### config.mk
export PLATFORM = ihp-sg13g2
export DESIGN_NAME = mux_in_x1_pipe
export DESIGN_NICKNAME = d
export VERILOG_FILES = /design/src/rtl/mux_in_x1_pipe.sv
export SDC_FILE = /design/constraint.sdc
export NUM_CORES = 1
export LEC_CHECK = 0
export ABC_AREA = 1
export BUFFER_PORTS_ARGS = -buffer_cell sg13g2_buf_2
export CAP_MARGIN = 25
export CELL_PAD_IN_SITES_DETAIL_PLACEMENT = 1
export CELL_PAD_IN_SITES_GLOBAL_PLACEMENT = 1
export CORE_ASPECT_RATIO = 0.8
export CORE_UTILIZATION = 40
export DETAILED_ROUTE_END_ITERATION = 12
export HOLD_SLACK_MARGIN = 0.12
export PLACE_DENSITY = 0.94
export SETUP_SLACK_MARGIN = 0.2
export SYNTH_ARGS = -nofsm -noshare
export SYNTH_HDL_FRONTEND = slang
export SYNTH_SLANG_ARGS = --single-unit
### constraint.sdc
create_clock -name i_clk -period 1.1 [get_ports i_clk]
set_input_delay 0.22 -clock i_clk [delete_from_list [all_inputs] [get_ports i_clk]]
set_output_delay 0.22 -clock i_clk [all_outputs]
set_load 0.05 [all_outputs]
### src/rtl/mux_in_x1_pipe.sv
`default_nettype none
// ============================================================================
// Module      : mux_in_x1_pipe
// Description : N-to-1 channel select with a registered, back-pressurable
//               output stage (main register plus one skid register).
//               Out-of-range selects produce an all-zero beat flagged by
//               o_err, and set a sticky error flag that only reset clears.
// Revision    : 1.0 - initial release
// ----------------------------------------------------------------------------
// Ports
//   i_clk         in   1                      clock, rising edge
//   i_rst_n       in   1                      synchronous reset, active low
//   i_data        in   NUM_INPUTS*DATA_WIDTH  packed channels, ch k at
//                                            [k*DATA_WIDTH +: DATA_WIDTH]
//   i_control     in   SEL_WIDTH              channel select for this beat
//   i_valid       in   1                      upstream beat valid
//   o_ready       out  1                      block can accept a beat
//   o_data        out  DATA_WIDTH             selected, registered data
//   o_err         out  1                      this beat had a bad select
//   o_valid       out  1                      o_data/o_err hold a beat
//   i_ready       in   1                      downstream accepts the beat
//   o_err_sticky  out  1                      any bad select accepted
// ============================================================================
module mux_in_x1_pipe #(
  parameter int DATA_WIDTH = 32,
  parameter int NUM_INPUTS = 3,
  parameter int SEL_WIDTH  = 2
) (
  input  logic                             i_clk,
  input  logic                             i_rst_n,
  input  logic [NUM_INPUTS*DATA_WIDTH-1:0] i_data,
  input  logic [SEL_WIDTH-1:0]             i_control,
  input  logic                             i_valid,
  output logic                             o_ready,
  output logic [DATA_WIDTH-1:0]            o_data,
  output logic                             o_err,
  output logic                             o_valid,
  input  logic                             i_ready,
  output logic                             o_err_sticky
);

  // --------------------------------------------------------------------------
  // Parameter legality
  // --------------------------------------------------------------------------
  generate
    if ((NUM_INPUTS < 2) || (NUM_INPUTS > 16) ||
        ((1 << SEL_WIDTH) < NUM_INPUTS)) begin : g_bad_params
      $error("mux_in_x1_pipe: illegal NUM_INPUTS/SEL_WIDTH combination");
    end
  endgenerate

  // One extra bit so that NUM_INPUTS == 2**SEL_WIDTH is representable.
  localparam logic [SEL_WIDTH:0] c_num_inputs = (SEL_WIDTH + 1)'(NUM_INPUTS);

  // --------------------------------------------------------------------------
  // Buffer states
  // --------------------------------------------------------------------------
  typedef enum logic [1:0] {
    ST_EMPTY = 2'd0,   // no beat held
    ST_ONE   = 2'd1,   // main register holds a beat
    ST_FULL  = 2'd2    // main and skid registers both hold a beat
  } state_t;

  state_t                  state_q,      state_d;
  logic [DATA_WIDTH-1:0]   main_data_q,  main_data_d;
  logic                    main_err_q,   main_err_d;
  logic [DATA_WIDTH-1:0]   skid_data_q,  skid_data_d;
  logic                    skid_err_q,   skid_err_d;
  logic                    sticky_q,     sticky_d;

  logic [DATA_WIDTH-1:0]   sel_data;
  logic                    sel_err;
  logic                    accept;
  logic                    xfer_out;

  // --------------------------------------------------------------------------
  // Channel select. Out-of-range selects match no channel, so the default
  // of zero is what gets captured.
  // --------------------------------------------------------------------------
  always_comb begin
    sel_data = '0;
    for (int k = 0; k < NUM_INPUTS; k++) begin
      if (i_control == SEL_WIDTH'(k)) begin
        sel_data = i_data[k*DATA_WIDTH +: DATA_WIDTH];
      end
    end
    sel_err = ({1'b0, i_control} >= c_num_inputs);
  end

  // --------------------------------------------------------------------------
  // Handshakes. o_ready is decoded from the state register only (plus the
  // reset input), so there is no combinational path from i_ready.
  // --------------------------------------------------------------------------
  assign o_ready  = (state_q != ST_FULL) && i_rst_n;
  assign o_valid  = (state_q != ST_EMPTY);
  assign accept   = i_valid && o_ready;
  assign xfer_out = o_valid && i_ready;

  assign o_data       = main_data_q;
  assign o_err        = main_err_q;
  assign o_err_sticky = sticky_q;

  // --------------------------------------------------------------------------
  // Next-state logic
  // --------------------------------------------------------------------------
  always_comb begin
    state_d     = state_q;
    main_data_d = main_data_q;
    main_err_d  = main_err_q;
    skid_data_d = skid_data_q;
    skid_err_d  = skid_err_q;
    // Sticky error tracks accepted beats, not delivered ones.
    sticky_d    = sticky_q | (accept & sel_err);

    case (state_q)
      ST_EMPTY: begin
        if (accept) begin
          main_data_d = sel_data;
          main_err_d  = sel_err;
          state_d     = ST_ONE;
        end
      end

      ST_ONE: begin
        if (accept && xfer_out) begin
          main_data_d = sel_data;
          main_err_d  = sel_err;
        end else if (accept) begin
          // Downstream stalled: park the new beat behind the current one.
          skid_data_d = sel_data;
          skid_err_d  = sel_err;
          state_d     = ST_FULL;
        end else if (xfer_out) begin
          state_d     = ST_EMPTY;
        end
      end

      ST_FULL: begin
        if (xfer_out) begin
          main_data_d = skid_data_q;
          main_err_d  = skid_err_q;
          state_d     = ST_ONE;
        end
      end

      default: begin
        state_d = ST_EMPTY;
      end
    endcase
  end

  // --------------------------------------------------------------------------
  // State registers
  // --------------------------------------------------------------------------
  always_ff @(posedge i_clk) begin
    if (!i_rst_n) begin
      state_q     <= ST_EMPTY;
      main_data_q <= '0;
      main_err_q  <= 1'b0;
      skid_data_q <= '0;
      skid_err_q  <= 1'b0;
      sticky_q    <= 1'b0;
    end else begin
      state_q     <= state_d;
      main_data_q <= main_data_d;
      main_err_q  <= main_err_d;
      skid_data_q <= skid_data_d;
      skid_err_q  <= skid_err_d;
      sticky_q    <= sticky_d;
    end
  end

endmodule
`default_nettype wire

# After elaboration in Yosys (flattened, before gate mapping)
# Index checks and enable logic that the tools add are counted.
[op_classes]
reduce_logical = 11
magnitude_cmp = 1
n_eq_ne = 10
bitwise = 3
mux = 17
[ops]
columns = ["cell", "count"]
rows = [
  ["two-way mux 32 bit", 6],
  ["case mux 32 bit (3 select lines)", 1],
  ["two-way mux 2 bit", 5],
  ["inequality test 2 bit (second input constant)", 5],
  ["AND reduction 4 bit", 2],
  ["case mux 2 bit (3 select lines)", 1],
  ["equality test 2 x 1 -> 1 bit (second input constant)", 2],
  ["equality test 2 bit (second input constant)", 2],
  ["logical AND 1 bit", 4],
  ["zero test 2 bit", 2],
  ["two-way mux 1 bit", 3],
  ["inequality test 3 bit (second input constant)", 1],
  ["case mux 1 bit (3 select lines)", 1],
  ["AND reduction 3 bit", 1],
  ["nonzero test 3 bit", 1],
  ["greater-or-equal comparator 2 bit (second input constant)", 1],
  ["nonzero test 2 bit", 1],
  ["bitwise AND 1 bit", 1],
  ["inverter 1 bit", 1],
  ["bitwise OR 1 bit", 1],
]
[totals]
output_inout_bits = 36
elab_cells = 48
input_bits = 102
register_bits = 69

# Logic depth before layout (Yosys ltp)
# Gate-level depths: netlist of run 1.
[depth]
word_depth = 6
ltp_mapped = 11
depth_no_buf = 8

# Worst setup path after synthesis of run 1
# No wires, ideal clock.
[synth_path]
path_type = "flip-flop to flip-flop"
from = "reg state_q[1]"
to = "reg main_data_q[10] (netlist: o_data[10])"
path_slack_ps = -6
period_less_slack_ps = 1106
setup_ps = 121
arrival_ps = 985
required_ps = 979
stages_incl_launch_ff = 10
path_buffers = 2
cell_sequence = "dfrbpq_1 -> inv_1 -> nand2_1 -> nand2_1 -> nand2_2 -> buf_4 -> buf_8 -> nand2_1 -> nand2_1 -> nor2_1"
[synth_between]
elab_cells_between_ends = 15
[synth_rtl]
columns = ["element", "line_no", "source"]
rows = [
  ["start: declaration", "64", "state_t state_q, state_d;"],
  ["start signal: assignment", "164", "state_q <= state_d;"],
  ["nonzero test 2 bit *", "95", "assign o_valid = (state_q != ST_EMPTY);"],
  ["net o_valid", "37", "output logic o_valid,"],
  ["logical AND 1 bit *", "97", "assign xfer_out = o_valid && i_ready;"],
  ["logical AND 1 bit", "125", "if (accept && xfer_out) begin"],
  ["inequality test 2 bit (no source line)", "--", ""],
  ["AND reduction 4 bit (no source line) *", "--", ""],
  ["end signal: assignment", "165", "main_data_q <= main_data_d;"],
  ["end: declaration", "65", "logic [DATA_WIDTH-1:0] main_data_q, main_data_d;"],
]
# The timed path passes the listed nets; every way through them passes the cells marked *.
# A chain may end at the register's enable or synchronous reset.

# Worst setup path in the final report of run 1
[layout_path]
from = "reg state_q[0]"
to = "reg main_err_q (netlist: o_err)"
[layout_between]
elab_chain_cells = 6
elab_cells_between_ends = 15
[layout_rtl]
columns = ["element", "line_no", "source"]
rows = [
  ["inequality test 2 bit", "94", "assign o_ready = (state_q != ST_FULL) && i_rst_n;"],
  ["logical AND 1 bit", "94", ""],
  ["logical AND 1 bit", "96", "assign accept = i_valid && o_ready;"],
  ["logical AND 1 bit", "125", ""],
  ["inequality test 2 bit (no source line)", "--", ""],
  ["AND reduction 4 bit (no source line)", "--", ""],
  ["end signal: assignment", "166", "main_err_q <= main_err_d;"],
  ["end: declaration", "66", "logic main_err_q, main_err_d;"],
]
# Parallel ways exist; a longest one is shown, timed or not.

==> metrics.txt, run 1 <==
Clk pwr share 40.4%; simple logic cell fraction of the synthesized area 36.1%; Clock Latency Late Sink 0.30 ns; yosys synthesis warning count 1; residual DRC count 0; startpoint of the worst hold path i_ready; wire length of the first global-routing pass 37,400 um; effective utilization at floorplan 41.4%; total of buffers placed on input and output ports 137; worst slack at placement -0.102 ns; standard cell area after detailed placement 0.00979 mm2; die height 160 um; Max Cap Viol 0; total iterations of the first detailed-routing run 4; path category of the worst min-delay check in2reg; area of the die 0.0304 mm2; average routed wire per standard cell 30.9 um; commonest cells in the synthesized netlist sg13g2_nand2_1 (261), sg13g2_inv_1 (70), sg13g2_dfrbpq_1 (69), sg13g2_nor2_1 (68); cell chosen for the clock root sg13g2_buf_8; post-synthesis compound-gate area fraction 8.93%; number of antenna violations at the first check in global routing 0; number of buffers between clock root and the deepest sink 2; crit path launch state_q[0]$_SDFFE_PN0P_; slew at the pin closest to its max-slew limit 0.241 ns; Setup Crit Path Kind reg2reg; post-synth top area cell sg13g2_dfrbpq_1; top flip-flop cell by instance count after synthesis sg13g2_dfrbpq_1; Area contributors post-synth sg13g2_dfrbpq_1 (44%), sg13g2_nand2_1 (24%), sg13g2_nor2_1 (6.4%); Pwr Density 681 mW/mm2; cell occurring most often along the worst timing path sg13g2_buf_1; Finished Cell Area 0.0117 mm2; Antenna Diode Count 0; number of synthesized register bits 69; kind of launch point of the worst setup path flop; number of nets in the finished design 1,002; maximum clock frequency 816 MHz; count of fill cells added during filler insertion 1,356; Reg2Reg Launch Point state_q[0]$_SDFFE_PN0P_; number of setup violations in the final report 67; vias per std cell 5.69; type of destination of the critical path flop; synthesized area per cell 12.4 um2; vias in the first global route 5,102; largest driver fanout on the critical path 4; fraction of synthesized area in multiplexers 0%; Layout Skew 0.00769 ns; Inserted Clock Buffers 17; Slew Limit Fails 0; unrepaired setup endpoints after global routing yes; main combinational cell family by area after synthesis simple AND/OR/NAND/NOR gates; number of tap instances 0; required time of the critical path 1.28 ns; endpoint of the most critical register-to-register path o_err$_SDFFE_PN0P_; switching component of the power 1.76 mW; layout cell share with drive strength beyond 1 30.6%; Global Route Usage Sum 10.9%; Core Box Area 0.0188 mm2; post-synthesis share of cell area spent on xor and xnor gates 0%; Finished Core Util 62.5%; H-tree levels 4; Reg2Reg Depth 12; area delta synth->final 50.9%; largest net degree at the start of global routing 17; final period utilization 111%; relative max-transition margin 90.4%; count of boundary I/O pins 138; global placement routability congestion 0.590; switching part of the total power 22.0%; clock-pin slew of the registers on the worst-case setup and hold paths 0.03 ns; Max rail drop VDD 18.3 mV; run status finished with violations; portion of synthesized cell area occupied by the leading cell type 43.5%; cells after synthesis 626; power share of the combinational group 14.5%; hold_buf cts 0; final worst setup slack -0.126 ns; total via count after detailed routing 5,173; leakage power total 423 nW; sequential cell area fraction in the yosys report 43.5%; violated checks fanout limit, setup timing; Critical Path Slowest Stage Cell sg13g2_dfrbpq_1; leading cell type by number of instances after synthesis sg13g2_nand2_1; series of cell instances along the critical path inv_2 > nand2_2 > nand4_1 > nand2_2 > buf_1 > buf_1 > buf_1 > buf_1 > buf_2 > nand3_1 > nand2_1 > nor2_2; Antenna Violating Nets Remaining 0; placed wire-length estimate after detailed placement 17,600 um; internal power consumption 6.22 mW; max-fanout violation count 1; final hold viol count 0; DRT iter0 DRCs 363; Worst Path Arrival 1.41 ns; worst hold slack after final layout 0.190 ns; number of clock sinks 69; number of distinct standard cells referenced by the synthesized netlist 22; critical path's largest stage delay 0.18 ns; register-to-register setup slack -0.13 ns; gr ovfl total 0; clock tree from TritonCTS done; final wirelength 28,100 um; final critical delay including setup and external delays 1.23 ns; endpoint of the worst setup timing path o_err$_SDFFE_PN0P_; Cell Area, Synth 0.00776 mm2; x dimension of the die 191 um; share of power burned in registers 45.0%; number of rows in the core area 32
-- power groups by stage --
| stage | sequential, mW | clock, mW | combinational (mW) |
|---|---|---|---|
| after CTS | 3.58 | 3.21 | 0.968 |
| after detailed placement | 3.61 | 0 | 0.907 |
| after global placement | 3.60 | 0 | 0.865 |
| after floorplan | 3.75 | 0 | 0.411 |
| final | 3.59 | 3.23 | 1.16 |
| after global routing | 3.60 | 3.37 | 1.25 |
-- through the flow --
step                      setup TNS (ns)  cells  total power [mW]
after CTS                              0    904              7.76
after global routing               -7.95    909              8.22
after global placement            -0.253    863              4.47
after detailed placement           -2.19    863              4.51
after floorplan                        0    694              4.16
final                              -2.95    909              7.98
-- worst min path at each step --
| stage | to | slack, ns | depth (start not counted) |
|---|---|---|---|
| floorplan | skid_data_q[19]$_SDFFE_PN0P_ | 0.27 | 2 |
| global placement | skid_data_q[9]$_SDFFE_PN0P_ | 0.27 | 2 |
| detailed placement | skid_data_q[20]$_SDFFE_PN0P_ | 0.28 | 2 |
| CTS | state_q[1]$_SDFFE_PN0P_ | 0.17 | 4 |
| global route | state_q[0]$_SDFFE_PN0P_ | 0.17 | 4 |
| finish | state_q[0]$_SDFFE_PN0P_ | 0.19 | 4 |
-- state kept, by name, indices dropped and copies added (netlist names) --
name	cells
o_data	32
o_err	1
skid_data_q	32
o_err_sticky	1
skid_err_q	1
state_q	2
-- critical path: cells and delay by family, from the launching register on --
family | cells | cell delay [ns]
simple gates | 6 | 0.54
flops | 1 | 0.18
buf+inv | 6 | 0.38
-- what timing repair did --
item / 4_1_cts / 5_1_grt
setup buffers: 13 / 5
endpoints found under the hold margin: 0 / 0
gates resized for setup: 49 / 102
setup endpoints to repair: 70 / 91
pin swaps: 33 / 20
-- placed cells by master (no fill, tap or decap) --
master | Yosys | layout
sg13g2_inv_4 | 1 | 1
sg13g2_nor3_1 | 1 | 1
sg13g2_nand4_1 | 1 | 1
sg13g2_o21ai_1 | 33 | 33
sg13g2_buf_4 | 8 | 21
sg13g2_dfrbpq_1 | 69 | 67
sg13g2_a21oi_1 | 29 | 22
sg13g2_nand2b_1 | 1 | 1
sg13g2_dfrbpq_2 | 0 | 2
sg13g2_nor2_1 | 68 | 48
sg13g2_nor2_2 | 1 | 21
sg13g2_buf_2 | 9 | 129
sg13g2_a21oi_2 | 9 | 16
sg13g2_nand2_1 | 261 | 236
sg13g2_inv_2 | 1 | 1
sg13g2_inv_1 | 70 | 81
sg13g2_tiehi | 1 | 69
sg13g2_nor3_2 | 1 | 1
sg13g2_nand3_1 | 33 | 33
sg13g2_buf_1 | 16 | 37
sg13g2_buf_16 | 0 | 27
sg13g2_nand2_2 | 4 | 29
sg13g2_nor2b_1 | 2 | 2
sg13g2_buf_8 | 7 | 30
-- layout make-up --
cell class	count	area [um2]	share of cell area, %
tie cells	69	501	4.27
inverters	72	399	3.41
clock buffers	17	749	6.39
clock inverters	11	59.9	0.511
multi-input cells	444	3700	31.6
repair buffers	227	2930	25.0
flip-flops and latches	69	3380	28.9
-- routing by layer --
layer / GRT usage (%) / vias up / routed length (um)
Metal5: 0 / - / 0
Metal4: 0.537 / 0 / 2000
Metal3: 15.4 / 227 / 10900
Metal2: 29.4 / 2498 / 15200
Metal1: - / 2448 / -
-- cells by family after synthesis --
kind of cell,after synthesis
DFF,69
and+or+nand+nor,373
other,1
AOI/OAI and AO/OA,71
buffers and inverters,112
Note: power is estimated with default switching activity, not from simulation.
==> run 2: changes to the inputs <==
--- a/config.mk
+++ b/config.mk
@@ -14,7 +14,7 @@
 export CORE_UTILIZATION = 40
 export DETAILED_ROUTE_END_ITERATION = 12
 export HOLD_SLACK_MARGIN = 0.12
-export PLACE_DENSITY = 0.94
+export PLACE_DENSITY_LB_ADDON = 0.05
 export SETUP_SLACK_MARGIN = 0.2
 export SYNTH_ARGS = -nofsm -noshare
 export SYNTH_HDL_FRONTEND = slang
==> constraint.sdc (replaced) <==
create_clock -name i_clk -period 1.1 [get_ports i_clk]
set_input_delay 0.055 -clock i_clk [delete_from_list [all_inputs] [get_ports i_clk]]
set_output_delay 0.055 -clock i_clk [all_outputs]
set_load 0.05 [all_outputs]
==> run 2 against run 1 <==
Against the previous run:
- the flow still finishes with violations (fanout limit, setup timing)
- worst setup slack improved by 0.073 ns
- cell count grew 9.0%
- combinational power increased by 20%
- sequential share of layout area is 3.1 points lower
- flip-flop and latch count unchanged
- critical path depth shrank 2
- hold slack lost 0.14 ns
- count of clock-buffer cells in the layout stayed put
- power grew 2.5%
- largest power group unchanged
==> metrics.txt, run 2 (synthesis gave the netlist of run 1 again) <==
final wirelength 30,000 um (+6.8%); clock tree from TritonCTS done; effective utilization at floorplan 41.4% (unchanged); number of buffers between clock root and the deepest sink 2 (unchanged); Setup Crit Path Kind reg2reg; Antenna Violating Nets Remaining 0 (unchanged); max-fanout violation count 1 (unchanged); most common cell after layout, fill and taps aside sg13g2_nand2_1; Layout Skew 0.00907 ns (+0.00139 ns); most frequent cells in the layout sg13g2_nand2_1 (195), sg13g2_buf_2 (148), sg13g2_dlygate4sd3_1 (86); final hold viol count 0 (unchanged); total iterations of the first detailed-routing run 4 (unchanged); share of power burned in registers 43.8% (-1.2 points); cell chosen for the clock root sg13g2_buf_8; Slew Limit Fails 0 (unchanged); critical path's largest stage delay 0.19 ns (about the same); die height 160 um (unchanged); wire length of the first global-routing pass 38,900 um (+3.9%); Reg2Reg Launch Point state_q[0]$_SDFFE_PN0P_; hold_buf cts 86 (+86); run status finished with violations; area delta synth->final 69.1%; setup_tns -0.521 ns (+2.43 ns); DRT iter0 DRCs 417 (+15%); type of destination of the critical path flop; Global Route Usage Sum 11.2% (+0.28 points); final period utilization 105% (-6.7 points); placed wire-length estimate after detailed placement 16,500 um (-6.1%); number of tap instances 0 (unchanged); path category of the worst min-delay check in2reg; clock-pin slew of the registers on the worst-case setup and hold paths 0.03 ns (about the same); Core Box Area 0.0188 mm2 (unchanged); vias in the first global route 5,321 (+4.3%); startpoint of the worst hold path i_ready; Clk pwr share 39.2% (-1.2 points); vias per std cell 5.60 (-1.6%); Critical Path Slowest Stage Cell sg13g2_dfrbpq_1; Clock Latency Late Sink 0.30 ns (about the same); violated checks fanout limit, setup timing; layout cell share with drive strength beyond 1 33.7% (+3.1 points); final worst setup slack -0.0521 ns (+0.0734 ns); switching component of the power 1.80 mW (+2.4%); CP delay by family, top buffers and inverters; x dimension of the die 191 um (unchanged); Worst Path Arrival 1.32 ns (-0.09 ns); number of clock sinks 69 (unchanged); slew at the pin closest to its max-slew limit 0.252 ns (+0.0101 ns); switching part of the total power 22.0% (-0.034 points); gr ovfl total 0 (unchanged); unrepaired setup endpoints after global routing yes; endpoint of the most critical register-to-register path skid_data_q[30]$_SDFFE_PN0P_; Max rail drop VDD 11.1 mV (-39%); area of the die 0.0304 mm2 (unchanged); Antenna Diode Count 0 (unchanged); count of boundary I/O pins 138 (unchanged); number of nets in the finished design 1,084 (+8.2%); relative max-transition margin 90.0% (-0.40 points); residual DRC count 0 (unchanged); total power of the final layout 8.18 mW (+2.5%); series of cell instances along the critical path inv_2 > nand2_2 > inv_4 > nor3_2 > nand2_2 > buf_4 > buf_8 > buf_4 > o21ai_1 > a21oi_1; required time of the critical path 1.26 ns (-0.02 ns); leakage power total 352 nW (-17%); final critical delay including setup and external delays 1.15 ns (-0.0734 ns); kind of launch point of the worst setup path flop; Max Cap Viol 0 (unchanged); global placement routability congestion 0.546 (-7.5%); crit path launch state_q[0]$_SDFFE_PN0P_; total via count after detailed routing 5,547 (+7.2%); Inserted Clock Buffers 17 (unchanged); Pwr Density 623 mW/mm2 (-8.5%); number of stages on the worst setup path 10 (-2); H-tree levels 4 (unchanged); number of buffer and inverter instances along the worst setup path 5 (-1); number of antenna violations at the first check in global routing 0 (unchanged); average routed wire per standard cell 30.3 um (-2.1%); endpoint of the worst setup timing path skid_data_q[30]$_SDFFE_PN0P_; largest driver fanout on the critical path 8 (+4); internal power consumption 6.38 mW (+2.6%); maximum clock frequency 868 MHz (+6.4%); register-to-register setup slack -0.05 ns (+0.07 ns); power share of the combinational group 17.0% (+2.5 points); number of setup violations in the final report 24 (-64%); total of buffers placed on input and output ports 137 (unchanged); number of rows in the core area 32 (unchanged); largest net degree at the start of global routing 17 (unchanged); Reg2Reg Depth 10 (-2)
==> run 2: repair_timing <==
action,4_1_cts,5_1_grt
setup endpoints to repair,69,70
gates resized for setup,46,140
setup buffers,11,10
hold endpoints to repair,37,1
pin swaps,20,42
==> run 2: power groups by stage <==
stage,sequential [mW],combinational [mW],clock (mW)
global placement,3.60,0.852,0
floorplan,3.75,0.399,0
finish,3.58,1.39,3.20
detailed placement,3.61,0.880,0
CTS,3.58,1.11,3.19
global route,3.59,1.49,3.35
==> run 2: how the worst min path moves through the flow <==
stage          slack, ns                            to  cells after the start
6_report            0.05       state_q[0]$_SDFFE_PN0P_                      4
2_1_floorplan       0.21       state_q[1]$_SDFFE_PN0P_                      3
3_5_place_dp        0.28  skid_data_q[29]$_SDFFE_PN0P_                      2
3_3_place_gp        0.27   skid_data_q[0]$_SDFFE_PN0P_                      2
5_1_grt             0.04       state_q[0]$_SDFFE_PN0P_                      4
4_1_cts             0.02       state_q[0]$_SDFFE_PN0P_                      4
==> run 2: area by class of cell <==
cell class	instances	area, um2
multi-input cells	444	3900
inverters	72	399
repair buffers	309	4140
clock buffers	17	749
fillers	1279	5630
tie cells	69	501
flip-flops and latches	69	3380
clock inverters	11	59.9
==> run 2: per-layer routing <==
layer,wire (um),vias to the layer above,track usage [%]
Metal5,2,-,0
Metal4,1840,2,0.334
Metal3,11300,232,15.7
Metal2,16900,2694,30.5
Metal1,-,2619,-
==> run 2: metrics by stage <==
stage | hold slack (ns) | worst slack [ns] | instance area, um2 | std cells | utilization [%]
6_report | 0.0483 | -0.0521 | 13100 | 991 | 70.0
5_1_grt | 0.0373 | -0.114 | 13100 | 991 | 70.0
4_1_cts | 0.0236 | 0.0341 | 12200 | 981 | 65.3
3_5_place_dp | 0.280 | -0.0439 | 9640 | 856 | 51.4
3_3_place_gp | 0.274 | -0.0233 | 9640 | 856 | 51.4
2_1_floorplan | 0.210 | 0.159 | 8350 | 694 | -
==> run 2: worst register-to-register path, delay by kind of cell (launching register included) <==
family | cells | stage delay (ns)
buffers and inverters | 5 | 0.37
AND/OR/NAND/NOR | 3 | 0.28
flip-flops | 1 | 0.19
AO/OA/AOI/OAI | 2 | 0.19
==> run 3: changes to the inputs <==
--- a/config.mk
+++ b/config.mk
@@ -5,13 +5,12 @@
 export SDC_FILE = /design/constraint.sdc
 export NUM_CORES = 1
 export LEC_CHECK = 0
-export ABC_AREA = 1
 export BUFFER_PORTS_ARGS = -buffer_cell sg13g2_buf_2
 export CAP_MARGIN = 25
 export CELL_PAD_IN_SITES_DETAIL_PLACEMENT = 1
 export CELL_PAD_IN_SITES_GLOBAL_PLACEMENT = 1
 export CORE_ASPECT_RATIO = 0.8
-export CORE_UTILIZATION = 40
+export CORE_UTILIZATION = 41
 export DETAILED_ROUTE_END_ITERATION = 12
 export HOLD_SLACK_MARGIN = 0.12
 export PLACE_DENSITY_LB_ADDON = 0.05
==> run 3 against run 2 <==
Against the previous run:
- worst setup slack lost 0.12 ns
- sequential power increased by 1%
- count of clock-buffer cells in the layout unchanged
- the flow still finishes with violations (fanout limit, setup timing)
- hold slack gained 0.082 ns
- largest power group unchanged
- non-clock buffer count shrank 32
- wire length decreased by 12%
- flip-flop and latch count is the same
- die area down 8.2%
- via count fell by 17%
- power shrank 2.3%
- maximum frequency decreased by 9.1%
- combinational power decreased by 17%
==> metrics.txt, run 3 <==
Area contributors post-synth sg13g2_dfrbpq_1 (47%), sg13g2_mux2_1 (8.9%), sg13g2_nor2_1 (6.9%); switching component of the power 1.66 mW (-7.5%); number of distinct standard cells referenced by the synthesized netlist 22 (unchanged); required time of the critical path 1.26 ns (about the same); yosys synthesis warning count 1 (unchanged); Metal3 layer wire length in the routed design 9740 um (-14%); crit path launch state_q[0]$_SDFFE_PN0P_; number of buffers between clock root and the deepest sink 2 (unchanged); area delta synth->final 67.3%; startpoint of the worst hold path i_data[47]; Cell Area, Synth 0.00714 mm2 (-8.0%); standard cell area after detailed placement 0.00920 mm2 (-4.6%); number of nets in the finished design 832 (-23%); wire length of the first global-routing pass 34,500 um (-11%); leading cell type by number of instances after synthesis sg13g2_dfrbpq_1; Metal4 routing resource usage after global routing 0.482% (+0.15 points); Finished Cell Area 0.0119 mm2 (-9.0%); Metal2 global-route usage 30.2% (-0.25 points); number of antenna violations at the first check in global routing 0 (unchanged); vias in the first global route 4,580 (-14%); portion of synthesized cell area occupied by the leading cell type 47.3% (+3.8 points); total power of the final layout 7.99 mW (-2.3%); vias per std cell 6.20 (+11%); die height 153 um (-4.1%); cells after synthesis 411 (-34%); critical path's largest stage delay 0.21 ns (+0.02 ns); most frequent cells in the layout sg13g2_buf_2 (149), sg13g2_tiehi (69), sg13g2_dfrbpq_1 (67); leakage power total 330 nW (-6.3%); final critical delay including setup and external delays 1.27 ns (+0.116 ns); setup_tns -4.30 ns (-3.78 ns); type of destination of the critical path flop; total length of routed Metal4 wires 1730 um (-5.8%); final wirelength 26,300 um (-12%); cell chosen for the clock root sg13g2_buf_8; Metal3 track demand over resource 15.2% (-0.55 points); top flip-flop cell by instance count after synthesis sg13g2_dfrbpq_1; average routed wire per standard cell 35.6 um (+18%); relative max-transition margin 88.3% (-1.7 points); Clock Latency Late Sink 0.30 ns (about the same); residual DRC count 0 (unchanged); Reg2Reg Launch Point state_q[0]$_SDFFE_PN0P_; share of power burned in registers 45.4% (+1.6 points); run status finished with violations; final period utilization 115% (+11 points); area of the die 0.0279 mm2 (-8.2%); sequential cell area fraction in the yosys report 47.3% (+3.8 points); maximum clock frequency 789 MHz (-9.1%); path category of the worst min-delay check in2reg; cell occurring most often along the worst timing path sg13g2_buf_1; layout cell share with drive strength beyond 1 38.7% (+5.0 points); total iterations of the first detailed-routing run 5 (+1); DRT iter0 DRCs 358 (-14%); placed wire-length estimate after detailed placement 15,400 um (-7.2%); Layout Skew 0.00503 ns (-0.00405 ns); most common cell after layout, fill and taps aside sg13g2_buf_2; unrepaired setup endpoints after global routing yes; number of clock sinks 69 (unchanged); post-synth top area cell sg13g2_dfrbpq_1; effective utilization at floorplan 42.9% (+1.5 points); kind of launch point of the worst setup path flop; total via count after detailed routing 4,581 (-17%); violated checks fanout limit, setup timing; Global Route Usage Sum 11.0% (-0.21 points); Slew Limit Fails 0 (unchanged); Max Cap Viol 0 (unchanged); final hold viol count 0 (unchanged); number of setup violations in the final report 59 (+150%); H-tree levels 4 (unchanged); register-to-register setup slack -0.17 ns (-0.12 ns); Pwr Density 669 mW/mm2 (+7.3%); max-fanout violation count 1 (unchanged); power share of the combinational group 14.6% (-2.4 points); clock tree from TritonCTS done; total of buffers placed on input and output ports 137 (unchanged); count of boundary I/O pins 138 (unchanged); Core Box Area 0.0167 mm2 (-11%); Worst Path Arrival 1.43 ns (+0.11 ns); most utilized layer in the global route result Metal2; Antenna Violating Nets Remaining 0 (unchanged); global placement routability congestion 0.556 (+1.9%); Critical Path Slowest Stage Cell sg13g2_dfrbpq_2; clock-pin slew of the registers on the worst-case setup and hold paths 0.03 ns (about the same); number of tap instances 0 (unchanged); Antenna Diode Count 0 (unchanged); slew at the pin closest to its max-slew limit 0.293 ns (+0.0418 ns); number of synthesized register bits 69 (unchanged); Clk pwr share 40.1% (+0.9 points); x dimension of the die 183 um (-4.3%); largest net degree at the start of global routing 17 (unchanged); commonest cells in the synthesized netlist sg13g2_dfrbpq_1 (69), sg13g2_nor2_1 (68), sg13g2_and2_1 (36), sg13g2_a22oi_1 (35), sg13g2_mux2_1 (35); Inserted Clock Buffers 17 (unchanged); synthesized area per cell 17.4 um2 (+40%); series of cell instances along the critical path nand2b_2 > buf_1 > buf_1 > buf_1 > buf_1 > buf_1 > buf_2 > buf_1 > o21ai_1 > a22oi_1 > nor2_1; gr ovfl total 0 (unchanged); number of rows in the core area 30 (-6.3%); final worst setup slack -0.168 ns (-0.116 ns); largest driver fanout on the critical path 4 (-4); switching part of the total power 20.8% (-1.2 points); Setup Crit Path Kind reg2reg; Routed Metal2 length 14,800 um (-12%); internal power consumption 6.33 mW (-0.85%); Max rail drop VDD 53.3 mV (+380%)
run 3: cell count changes after synthesis, sizes merged, moves of 32 or more:
cell / delta
a21o: +32
a21oi: -35
a22oi: +35
and2: +36
inv: -65
mux2: +35
nand2: -261
run 3: repair_timing:
item	CTS	global route
endpoints found under the hold margin	28	0
setup buffers	23	13
cloned	0	0
hold buffers	24	0
gates resized for setup	111	42
pin swaps	37	41
endpoints found under the setup margin	70	71
run 3: final timing paths:
kind | end | cells after the start
min | skid_data_q[15]$_SDFFE_PN0P_ | 4
max reg2reg | state_q[0]$_SDFFE_PN0P_ | 11
min reg2reg | o_err_sticky$_SDFF_PN0_ | 2
max | state_q[0]$_SDFFE_PN0P_ | 11
run 3: layout make-up:
cell class | count | area (um2)
fillers | 1020 | 4710
multi-input cells | 289 | 3500
clock inverters | 11 | 59.9
repair buffers | 277 | 3710
tie cells | 69 | 501
inverters | 7 | 45.4
clock buffers | 17 | 749
flip-flops and latches | 69 | 3380
run 3: logic make-up after synthesis:
family          count (synthesis)  synth area share (%)
flops                          69                  47.3
other cells                     1                 0.102
compound gates                104                  18.1
mux                            35                  8.89
buf+inv                        52                  8.13
simple gates                  150                  17.5
run 3: stage by stage:
| step | cells | worst slack [ns] | util, % | hold slack [ns] |
|---|---|---|---|---|
| detailed placement | 651 | -0.0799 | 55.2 | 0.288 |
| finish | 739 | -0.168 | 71.7 | 0.130 |
| floorplan | 479 | 0.0928 | - | 0.169 |
| global placement | 650 | -0.0180 | 55.2 | 0.279 |
| CTS | 726 | -0.0316 | 68.7 | 0.125 |
| global route | 739 | -0.244 | 71.7 | 0.118 |
run 3: power groups by stage:
| stage | sequential [mW] | combinational, mW | clock (mW) |
|---|---|---|---|
| 4_1_cts | 3.62 | 1.04 | 3.19 |
| 3_5_place_dp | 3.65 | 0.885 | 0 |
| 2_1_floorplan | 3.79 | 0.382 | 0 |
| 3_3_place_gp | 3.64 | 0.863 | 0 |
| 5_1_grt | 3.63 | 1.24 | 3.36 |
| 6_report | 3.63 | 1.16 | 3.20 |
run 3: metal layers:
metal / up-vias / part of all wire, %
Metal4: 4 / 6.6
Metal1: 2126 / -
Metal3: 211 / 37
Metal2: 2240 / 56
Metal5: - / 0.084
run 3: critical path: cells and delay by family (launching register included):
family                 cells  cell delay [ns]
buffers and inverters      7             0.51
AO/OA/AOI/OAI              2             0.24
AND/OR/NAND/NOR            2             0.17
flip-flops                 1             0.21
